### src/rtl/if_id_queue_pkg.sv
// Shared types and constants for the IF/ID pipeline queue.
package if_id_queue_pkg;

   // Field widths of a queued entry. They bound the DATA_WIDTH / PC_SIZE
   // parameters of if_id_queue.
   localparam int ENTRY_INST_W = 32;
   localparam int ENTRY_PC_W   = 32;

   // addi x0,x0,0 -- presented to decode whenever the queue is empty.
   localparam logic [31:0] NOP_INST = 32'h0000_0013;

   typedef struct packed {
      logic [ENTRY_INST_W-1:0] inst;
      logic [ENTRY_PC_W-1:0]   pc;
      logic [ENTRY_PC_W-1:0]   pc4;
   } if_id_entry_t;

endpackage : if_id_queue_pkg

### src/rtl/if_id_queue.sv
// IF/ID decoupling queue: a small circular FIFO between fetch and decode.
// Handshake outputs depend on registered occupancy only; the head entry is
// read combinationally from storage, and an empty queue presents a NOP.
module if_id_queue
   import if_id_queue_pkg::*;
#(
   parameter int DATA_WIDTH = ENTRY_INST_W,
   parameter int PC_SIZE    = ENTRY_PC_W,
   parameter int DEPTH      = 2
) (
   input  logic                         clk,
   input  logic                         arst_n,
   input  logic                         flush,
   input  logic                         in_valid,
   output logic                         in_ready,
   input  logic [DATA_WIDTH-1:0]        in_inst,
   input  logic [PC_SIZE-1:0]           in_pc,
   input  logic [PC_SIZE-1:0]           in_pc4,
   output logic                         out_valid,
   input  logic                         out_ready,
   output logic [DATA_WIDTH-1:0]        out_inst,
   output logic [PC_SIZE-1:0]           out_pc,
   output logic [PC_SIZE-1:0]           out_pc4,
   output logic [$clog2(DEPTH+1)-1:0]   count
);

   localparam int PTR_W = $clog2(DEPTH);
   localparam int CNT_W = $clog2(DEPTH+1);

   logic [PTR_W-1:0] rd_ptr;
   logic [PTR_W-1:0] wr_ptr;
   logic             push;
   logic             pop;
   if_id_entry_t     in_entry;
   if_id_entry_t     head;
   if_id_entry_t     mem [DEPTH];

   // Handshakes come from occupancy alone, so in_ready never waits on decode.
   assign in_ready  = (count != CNT_W'(DEPTH));
   assign out_valid = (count != '0);
   assign push      = in_valid && in_ready && !flush;
   assign pop       = out_valid && out_ready && !flush;
   assign head      = mem[rd_ptr];

   // Pack the fetch-side fields into a storage entry.
   always_comb begin
      in_entry.inst = ENTRY_INST_W'(in_inst);
      in_entry.pc   = ENTRY_PC_W'(in_pc);
      in_entry.pc4  = ENTRY_PC_W'(in_pc4);
   end

   // Present the head entry, or a NOP with zero PCs when empty.
   always_comb begin
      // NOTE: every output gets a default before the condition, so no path leaves it unassigned and no latch is inferred.
      out_inst = DATA_WIDTH'(NOP_INST);
      out_pc   = '0;
      out_pc4  = '0;
      if (out_valid) begin
         out_inst = DATA_WIDTH'(head.inst);
         out_pc   = PC_SIZE'(head.pc);
         out_pc4  = PC_SIZE'(head.pc4);
      end
   end

   // Storage write at the write pointer; contents survive flush and reset.
   always_ff @(posedge clk) begin
      // NOTE: the array has no reset; occupancy alone decides what is visible, which keeps it plain RAM.
      if (arst_n && push) begin
         mem[wr_ptr] <= in_entry;
      end
   end

   // Pointers and occupancy: reset beats flush, flush beats push/pop.
   always_ff @(posedge clk) begin
      // NOTE: non-blocking assignments so every register here samples pre-edge values of its neighbours.
      if (!arst_n) begin
         rd_ptr <= '0;
         wr_ptr <= '0;
         count  <= '0;
      end else if (flush) begin
         rd_ptr <= '0;
         wr_ptr <= '0;
         count  <= '0;
      end else begin
         // Pointers are exactly log2(DEPTH) bits, so the increment wraps by itself.
         if (push) wr_ptr <= wr_ptr + PTR_W'(1);
         if (pop)  rd_ptr <= rd_ptr + PTR_W'(1);
         unique case ({push, pop})
            2'b10:   count <= count + CNT_W'(1);
            2'b01:   count <= count - CNT_W'(1);
            default: count <= count;
         endcase
      end
   end

endmodule : if_id_queue

### config.mk
export PLATFORM = ihp-sg13g2
export DESIGN_NAME = if_id_queue
export DESIGN_NICKNAME = d
export VERILOG_FILES = /design/src/rtl/if_id_queue_pkg.sv /design/src/rtl/if_id_queue.sv
export SDC_FILE = /design/constraint.sdc
export NUM_CORES = 1
export LEC_CHECK = 0
export BUFFER_PORTS_ARGS = -buffer_cell sg13g2_buf_2
export CORE_MARGIN = 25
export CORE_UTILIZATION = 26
export CTS_CLUSTER_SIZE = 5
export DETAILED_ROUTE_END_ITERATION = 12
export PLACE_DENSITY = 0.49
export SLEW_MARGIN = 20
export SYNTH_ARGS = -nofsm -noshare
export SYNTH_HDL_FRONTEND = slang
export SYNTH_SLANG_ARGS = --single-unit
### constraint.sdc
create_clock -name clk -period 1.2 [get_ports clk]
set_input_delay 0.12 -clock clk [delete_from_list [all_inputs] [get_ports clk]]
set_output_delay 0.12 -clock clk [all_outputs]
set_load 0.02 [all_outputs]
After elaboration in Yosys (flattened, before gate mapping)
Memories as Yosys holds them, arrays and structs flattened. A register that Yosys moved wholly into a read port is not among the register bits.
Index checks and enable logic that the tools add are counted.
{ "totals": {"memories": 1, "regBits": 4, "ramBits": 192} }
{ "memory_table": {"columns": ["memory", "words", "width", "read_ports", "rd_ports_with_merged_regs", "wr", "line", "source"], "rows": [
  ["mem", 2, 96, 1, 1, 1, "if_id_queue.sv:36", "if_id_entry_t mem [DEPTH];"]
]} }
{ "classes": {"muxes": 8, "n_reduce_logical": 9, "n_eq_ne": 3, "n_bitwise": 1, "add_sub_neg": 4} }
{ "ops": {"columns": ["cell", "count"], "rows": [
  ["32-bit 2-to-1 mux", 3],
  ["1-bit logical AND", 5],
  ["1-bit 2-to-1 mux", 4],
  ["2-bit case mux with 2 select lines", 1],
  ["2-bit nonzero test", 2],
  ["1-bit adder (second input constant)", 2],
  ["2-bit by 1-bit adder with 2-bit output (second input constant)", 1],
  ["2-bit by 1-bit equality test with 1-bit output (second input constant)", 1],
  ["2-bit equality test (second input constant)", 1],
  ["2-bit != test (second input constant)", 1],
  ["2-bit OR reduction", 1],
  ["2-bit by 1-bit subtractor with 2-bit output (second input constant)", 1],
  ["1-bit zero test", 1],
  ["1-bit NOT", 1]
]} }

Longest topological paths before layout
Gate-level depths: netlist of run 1.
{ "depth": {"word_depth": 6, "ltp_mapped": 8, "mapped_depth_nobuf": 4} }

Worst setup path before layout of run 1
Ideal clock, no wire load.
{ "synth_path": {"kind": "register to register", "from": "register count[1]", "to": "memory mem[1][55] (netlist name)", "path_stages_with_launch": 9, "period_less_slack_ns": 1.147, "path_slack_ns": 0.053, "arrival_ns": 1.026, "required_ns": 1.078, "n_path_buf": 4, "path_cell_list": "dfrbpq_1 > buf_8 > nor2b_2 > inv_2 > nand4_1 > buf_4 > buf_16 > buf_16 > mux2_1"} }
{ "synth_via": {"elab_chain_cells": 6} }
{ "synth_rtl": {"columns": ["element", "line", "source"], "rows": [
  ["start: declaration", "if_id_queue.sv:24", "output logic [$clog2(DEPTH+1)-1:0] count"],
  ["start signal: assignment", "if_id_queue.sv:89", "2'b10: count <= count + CNT_W'(1);"],
  ["start signal: assignment", "if_id_queue.sv:90", "2'b01: count <= count - CNT_W'(1);"],
  ["start signal: assignment", "if_id_queue.sv:91", "default: count <= count;"],
  ["2-bit != test", "if_id_queue.sv:39", "assign in_ready = (count != CNT_W'(DEPTH));"],
  ["net in_ready", "if_id_queue.sv:15", "output logic in_ready,"],
  ["1-bit logical AND (2 in series)", "if_id_queue.sv:41", "assign push = in_valid && in_ready && !flush;"],
  ["1-bit logical AND", "if_id_queue.sv:68", "if (arst_n && push) begin"],
  ["1-bit 2-to-1 mux", "if_id_queue.sv:68", null],
  ["1-bit 2-to-1 mux (implied by the code)", "if_id_queue.sv:69", "mem[wr_ptr] <= in_entry;"],
  ["end: declaration", "if_id_queue.sv:36", null]
]} }
The timed path passes the listed nets, and every way through them passes these cells.

==> flow_metrics.tcl, run 1 <==
set metrics [dict create \
    grt_max_degree 17 \
    violations "max-fanout violations, negative setup slack" \
    ir_worst_vdd_mv 9.090 \
    cellPowerDensity_nw_per_um2 736.2 \
    path_delay_family "buffers and inverters" \
    stdcell_area_um2 26620 \
    synth_area_leader_cell "dfrbpq_1" \
    first_pass_iters 4 \
    max_stage_delay_ns 0.21 \
    rows 66 \
    dp_cells 1211 \
    htreeDepth 5 \
    status "complete, but fails checks" \
    grt_overflow 0 \
    cts_tree "built" \
    synth_area_um2 16650 \
    arrival_ns 1.20 \
    root_buffer "buf_8" \
    hold_path_depth 4 \
    crit_slowest_cell "dfrbpq_2" \
    max_clock_freq_ghz 0.7548 \
    dieArea_um2 91850 \
    stdcell_count 1376 \
    grt_pass1_wl_um 55750 \
    rsz0062_at_grt "yes" \
    antennaDiodeCount 0 \
    cp_max_fo 8 \
    antenna_found_initial 0 \
    dr.first_iter.drc_count 192 \
    ys_ff_latch 197 \
    syn_avg_cell_area_um2 21.85 \
    die_h_um 303.1 \
    dp_hpwl_um 28110 \
    tightestPinTransition_ns 0.1835 \
    synth_top_area_share_pct 57.95 \
    ys_warn_count 1 \
    clock_path_buffers 3 \
    drv_cap 0 \
    core-area_um2 62990 \
    fillers 3682 \
    synth.most_common_cell "dfrbpq_1" \
    area_growth_pct 59.88 \
    crit_path_frequent_cell "buf_16" \
    path_cells "buf_8 > buf_16 > buf_16 > buf_16 > nand2b_1 > a21oi_2 > buf_2" \
    slew-limit-headroom_pct 92.68 \
    initial_core_util_pct 26.44 \
    cts_buffers 49 \
    synth.distinct_cells 25 \
    synth_common_cells "dfrbpq_1, mux2_1, nand2b_1" \
    synth-main-ff-cell "dfrbpq_1" \
    via_per_inst 4.940 \
    num_vias 6797 \
    die_x_um 303.1 \
    grt_pass1_vias 7725 \
    crit_path_end_kind "output port" \
    drc_errors 0 \
    cp.depth 7 \
    min_path_type "in2reg" \
    setup_viol 96 \
    skew_ns 0.005308 \
    crit_buf_inv 5 \
    grt_usage_pct 5.334 \
    drtAntennaViolNets 0 \
    setup_ws_ns -0.1249 \
    gp_congestion 0.5274 \
    start_kind "flop" \
    yosysSeqAreaShare_pct 57.95 \
    finalPower_mw 19.60 \
    power.leakage_nw 2551 \
    hold_viol 0 \
    drive_above_1_share_pct 32.12 \
    critPathRequiredTime_ns 1.08 \
    io_buffers 200 \
    final_nets 1474 \
    reg2reg_depth 7 \
    wl_per_cell_um 27.36 \
    clk_pin_slew_ns 0.03 \
    clock_sinks 197 \
    syn_inst 762 \
    placed_cell_area_um2 20310 \
    drv_fanout 1 \
    finalMaxSlewViolations 0 \
    clk_latency_ns 0.38 \
    wl_um 37650 \
    num_io_pins 201 \
    worstSetupPathType "reg2out" \
    synth_area_leaders "dfrbpq_1, mux2_1, nand2b_1" \
    nWellTaps 0 \
    finalCritPeriodShare_pct 110.4 \
    post-route-min-period_ns 1.325 \
]
## power breakdown
group	total (mW)	internal (mW)	switching, mW
Combinational	2.54	1.62	0.918
Sequential	11.0	10.6	0.428
Clock	6.07	3.97	2.09
Total	19.6	16.2	3.44
## layer usage
metal	routed length, um	vias to the layer above	global-route usage [%]
Metal1	-	3788	-
Metal2	20600	2987	12.56
Metal3	16830	22	9.041
Metal4	215	0	0.06880
Metal5	0	-	0
## through the flow
| step | setup slack [ns] | setup TNS [ns] | hold WS [ns] | utilization, % |
|---|---|---|---|---|
| CTS | -0.1836 | -13.02 | 0.01295 | 41.24 |
| floorplan | 0.05265 | 0 | 0.2306 | - |
| global placement | 0.02923 | 0 | 0.3085 | 32.19 |
| global route | -0.2636 | -19.57 | 0.02894 | 42.27 |
| finish | -0.1249 | -7.384 | 0.04130 | 42.27 |
| detailed placement | -0.08695 | -0.5785 | 0.3097 | 32.24 |
## state kept, by name, summed over array words and instances, names as in the netlist, named ones only
signal	flops
rd_ptr	1
count	2
wr_ptr	1
mem	192
## cell usage in the layout, fill, tap and decap left out
cell type / n
tiehi: 197
dfrbpq_1: 195
mux2_1: 193
buf_8: 150
buf_2: 129
nand2b_1: 98
dlygate4sd3_1: 97
nand2_1: 95
a21oi_2: 86
buf_16: 44
buf_1: 26
buf_4: 24
a21oi_1: 11
inv_1: 6
nand3_1: 4
nor2_1: 3
o21ai_1: 2
nand3b_1: 2
dfrbpq_2: 2
nor2_2: 1
inv_8: 1
nand2_2: 1
nor2b_2: 1
inv_2: 1
nand2b_2: 1
nor4_2: 1
nor2b_1: 1
nand4_1: 1
and2_1: 1
xor2_1: 1
a21o_1: 1
## cell type report
cell class,count,area [um^2],share of cell area (%)
Clock buffer,49,1504,5.649
Sequential cell,197,9654,36.26
Inverter,3,30.84,0.1159
Tie cell,197,1430,5.370
Clock inverter,5,27.22,0.1022
Timing Repair Buffer,421,7321,27.50
Multi-Input combinational cell,504,6657,25.00
## final timing paths
path	start	end	slack, ns
worst max-delay path	flop	out_inst[20]	-0.12
worst min-delay path	in_valid	wr_ptr	0.04
worst max register to register	count[1]	mem[1][2]	0.09
worst min register to register	mem[1][73]	mem[1][73]	0.31
## timing repair
action,4_1_cts,5_1_grt
setup buffers,11,6
endpoints found under the setup margin,97,153
hold endpoints to repair,193,0
pin swaps,20,20
gates resized for setup,263,66
gates cloned,0,0
hold buffers,97,0
## logic make-up after synthesis
| family | Yosys count | share of synthesized area, % |
|---|---|---|
| AOI/OAI and AO/OA | 100 | 5.470 |
| DFF | 197 | 57.95 |
| and+or+nand+nor | 210 | 10.54 |
| other | 1 | 0.04358 |
| muxes | 193 | 21.03 |
| xor gates and xnor gates | 1 | 0.08716 |
| buffers and inverters | 60 | 4.881 |
## worst register-to-register path, stage delays in order (launching register included)
cell	delay [ns]
dfrbpq_2	0.19
nor2b_2	0.14
inv_2	0.06
nand4_1	0.05
buf_4	0.12
buf_4	0.13
buf_4	0.13
mux2_1	0.17
(Power assumes the default switching activity.)
==> inputs of run 2 (changes only) <==
--- a/config.mk
+++ b/config.mk
@@ -11,7 +11,7 @@
 export CTS_CLUSTER_SIZE = 5
 export DETAILED_ROUTE_END_ITERATION = 12
 export PLACE_DENSITY = 0.49
-export SLEW_MARGIN = 20
+export SLEW_MARGIN = 5
 export SYNTH_ARGS = -nofsm -noshare
 export SYNTH_HDL_FRONTEND = slang
 export SYNTH_SLANG_ARGS = --single-unit
==> constraint.sdc (replaced) <==
create_clock -name clk -period 1.6 [get_ports clk]
set_input_delay 0.16 -clock clk [delete_from_list [all_inputs] [get_ports clk]]
set_output_delay 0.16 -clock clk [all_outputs]
set_load 0.02 [all_outputs]
==> run 2 against run 1 <==
Effect of this change:
- the flow finishes with violations (max-fanout violations)
- non-clock buffer count down 26
- via count down 1.9%
- clock power down 25%
- worst hold slack worse by 0.0014 ns
- critical path depth down 1
- routed wire length down 2.7%
- utilization down 5.5 points
- die area unchanged
- sequential cell count unchanged
- worst setup slack better by 0.28 ns
- cell area down 13%
- register-to-register slack better by 0.19 ns
- largest cell class unchanged
- largest power group unchanged
==> flow_metrics.tcl, run 2 (synthesis results as in run 1) <==
set metrics [dict create \
    p_switching_mw 2.456 \
    root_buffer "buf_8" \
    drv_fanout 1 \
    final_nets 1448 \
    setup_viol 0 \
    num_vias 6670 \
    num_io_pins 201 \
    pwr-share-comb_pct 10.2 \
    cts_tree "built" \
    reg.largest.list "mem: 192 flops, count: 2 flops" \
    whs_ns 0.03988 \
    dr.first_iter.drc_count 243 \
    rows 66 \
    antennaDiodeCount 0 \
    clk_pin_slew_ns 0.03 \
    status "complete, but fails checks" \
    tightestPinTransition_ns 0.2484 \
    dp_cells 1197 \
    die_h_um 303.1 \
    fin_util_pct 36.73 \
    cp_max_fo 7 \
    clock_path_buffers 3 \
    r2r_slack_ns 0.28 \
    hold_path_depth 3 \
    grt_overflow 0 \
    holdCritStartpoint "out_ready" \
    largest_reg_flops 192 \
    clk_latency_ns 0.39 \
    hold_viol 0 \
    post-cts-setup-buffer-count 0 \
    die_x_um 303.1 \
    grt_usage_pct 5.237 \
    min_path_type "in2reg" \
    drv_cap 0 \
    stdcell_count 1350 \
    htreeDepth 5 \
    timing.rr.start "count[1]" \
    multi_input_area_um2 6185 \
    dp_hpwl_um 27880 \
    start_kind "flop" \
    crit_path_end_kind "output port" \
    whs_endpoint "count[1]" \
    drtAntennaViolNets 0 \
    antenna_found_initial 0 \
    drc_errors 0 \
    reg2reg_to "mem[1][35]" \
    rsz0062_at_grt "no" \
    critPathRequiredTime_ns 1.44 \
    grt_pass1_vias 7610 \
    clkPwrFrac_pct 32.0 \
    max_clock_freq_ghz 0.6933 \
    dieArea_um2 91850 \
    clock_sinks 197 \
    cts_buffers 49 \
    intPower_mw 11.79 \
    reg2reg_depth 7 \
    fin_setup_tns_ns 0 \
    violations "max-fanout violations" \
    post-route-min-period_ns 1.442 \
    grt_max_degree 17 \
    power.leakage_nw 2656 \
    arrival_ns 1.28 \
    fillers 3932 \
    via_per_inst 4.941 \
    layout_commonest_cell "buf_2" \
    grt_pass1_wl_um 54680 \
    sw_frac_of_total_pct 17.24 \
    finalCritPeriodShare_pct 90.15 \
    first_pass_iters 4 \
    finalPower_mw 14.24 \
    drive_above_1_share_pct 21.93 \
    gp_congestion 0.5226 \
    wl_per_cell_um 27.12 \
    area_growth_pct 38.92 \
    core-area_um2 62990 \
    cellPowerDensity_nw_per_um2 615.7 \
    finalMaxSlewViolations 0 \
    nWellTaps 0 \
    slew-limit-headroom_pct 90.09 \
    pwr-share-seq_pct 57.8 \
    regMostFlops "mem" \
    ir_worst_vdd_mv 5.287 \
    io_buffers 200 \
    initial_core_util_pct 26.44 \
    worstSetupPathType "reg2out" \
    skew_ns 0.01082 \
    mostFrequentLayoutCells "buf_2, tiehi, dfrbpq_1, mux2_1, dlygate4sd3_1" \
    regArea_um2 9654 \
    wl_um 36610 \
]
-- run 2: per-layer routing --
metal	wire length, um	track usage, %
Metal2	19940	12.58
Metal3	16600	8.731
Metal4	72	0
Metal5	0	0
-- run 2: final cells by class --
type | instances | area share (%)
Clock inverter | 5 | 0.1176
Tie cell | 197 | 6.180
Sequential cell | 197 | 41.73
Multi-Input combinational cell | 504 | 26.74
Inverter | 3 | 0.07843
Timing Repair Buffer | 395 | 18.65
Clock buffer | 49 | 6.502
-- run 2: what timing repair did --
item / in CTS / in global routing
endpoints found under the setup margin: 33 / 53
hold buffers: 99 / 0
resized for setup: 7 / 14
hold endpoints to repair: 197 / 0
-- run 2: per-stage QoR --
stage,setup slack [ns],cell area (um^2)
finish,0.1576,23130
global route,0.002864,23130
CTS,0.001542,23100
detailed placement,0.1902,19940
global placement,0.2259,19940
floorplan,0.4526,18080
-- run 2: worst max-delay path by stage --
stage	start	end	slack [ns]	cells after the start
after detailed placement	count[1]	mem[1][35]	0.19	7
after global routing	count[0]	out_pc[0]	0.003	6
final	flop	out_pc4[17]	0.16	6
after floorplan	count[1]	mem[1][55]	0.45	8
after CTS	flop	out_inst[20]	0.002	6
after global placement	count[1]	mem[1][59]	0.23	7
-- run 2: critical path: stages (launching register included) --
cell      delay (ns)
dfrbpq_1        0.22
buf_8           0.11
buf_2           0.12
buf_2           0.13
nand2_1         0.06
a21oi_1         0.12
buf_2           0.14
-- run 2: power by group through the flow --
stage	Combinational, mW	Clock [mW]	Sequential, mW
after detailed placement	1.30	0	8.30
after CTS	1.47	4.68	8.24
final	1.45	4.56	8.23
after global placement	1.28	0	8.29
after floorplan	0.938	0	8.19
after global routing	1.61	4.89	8.31
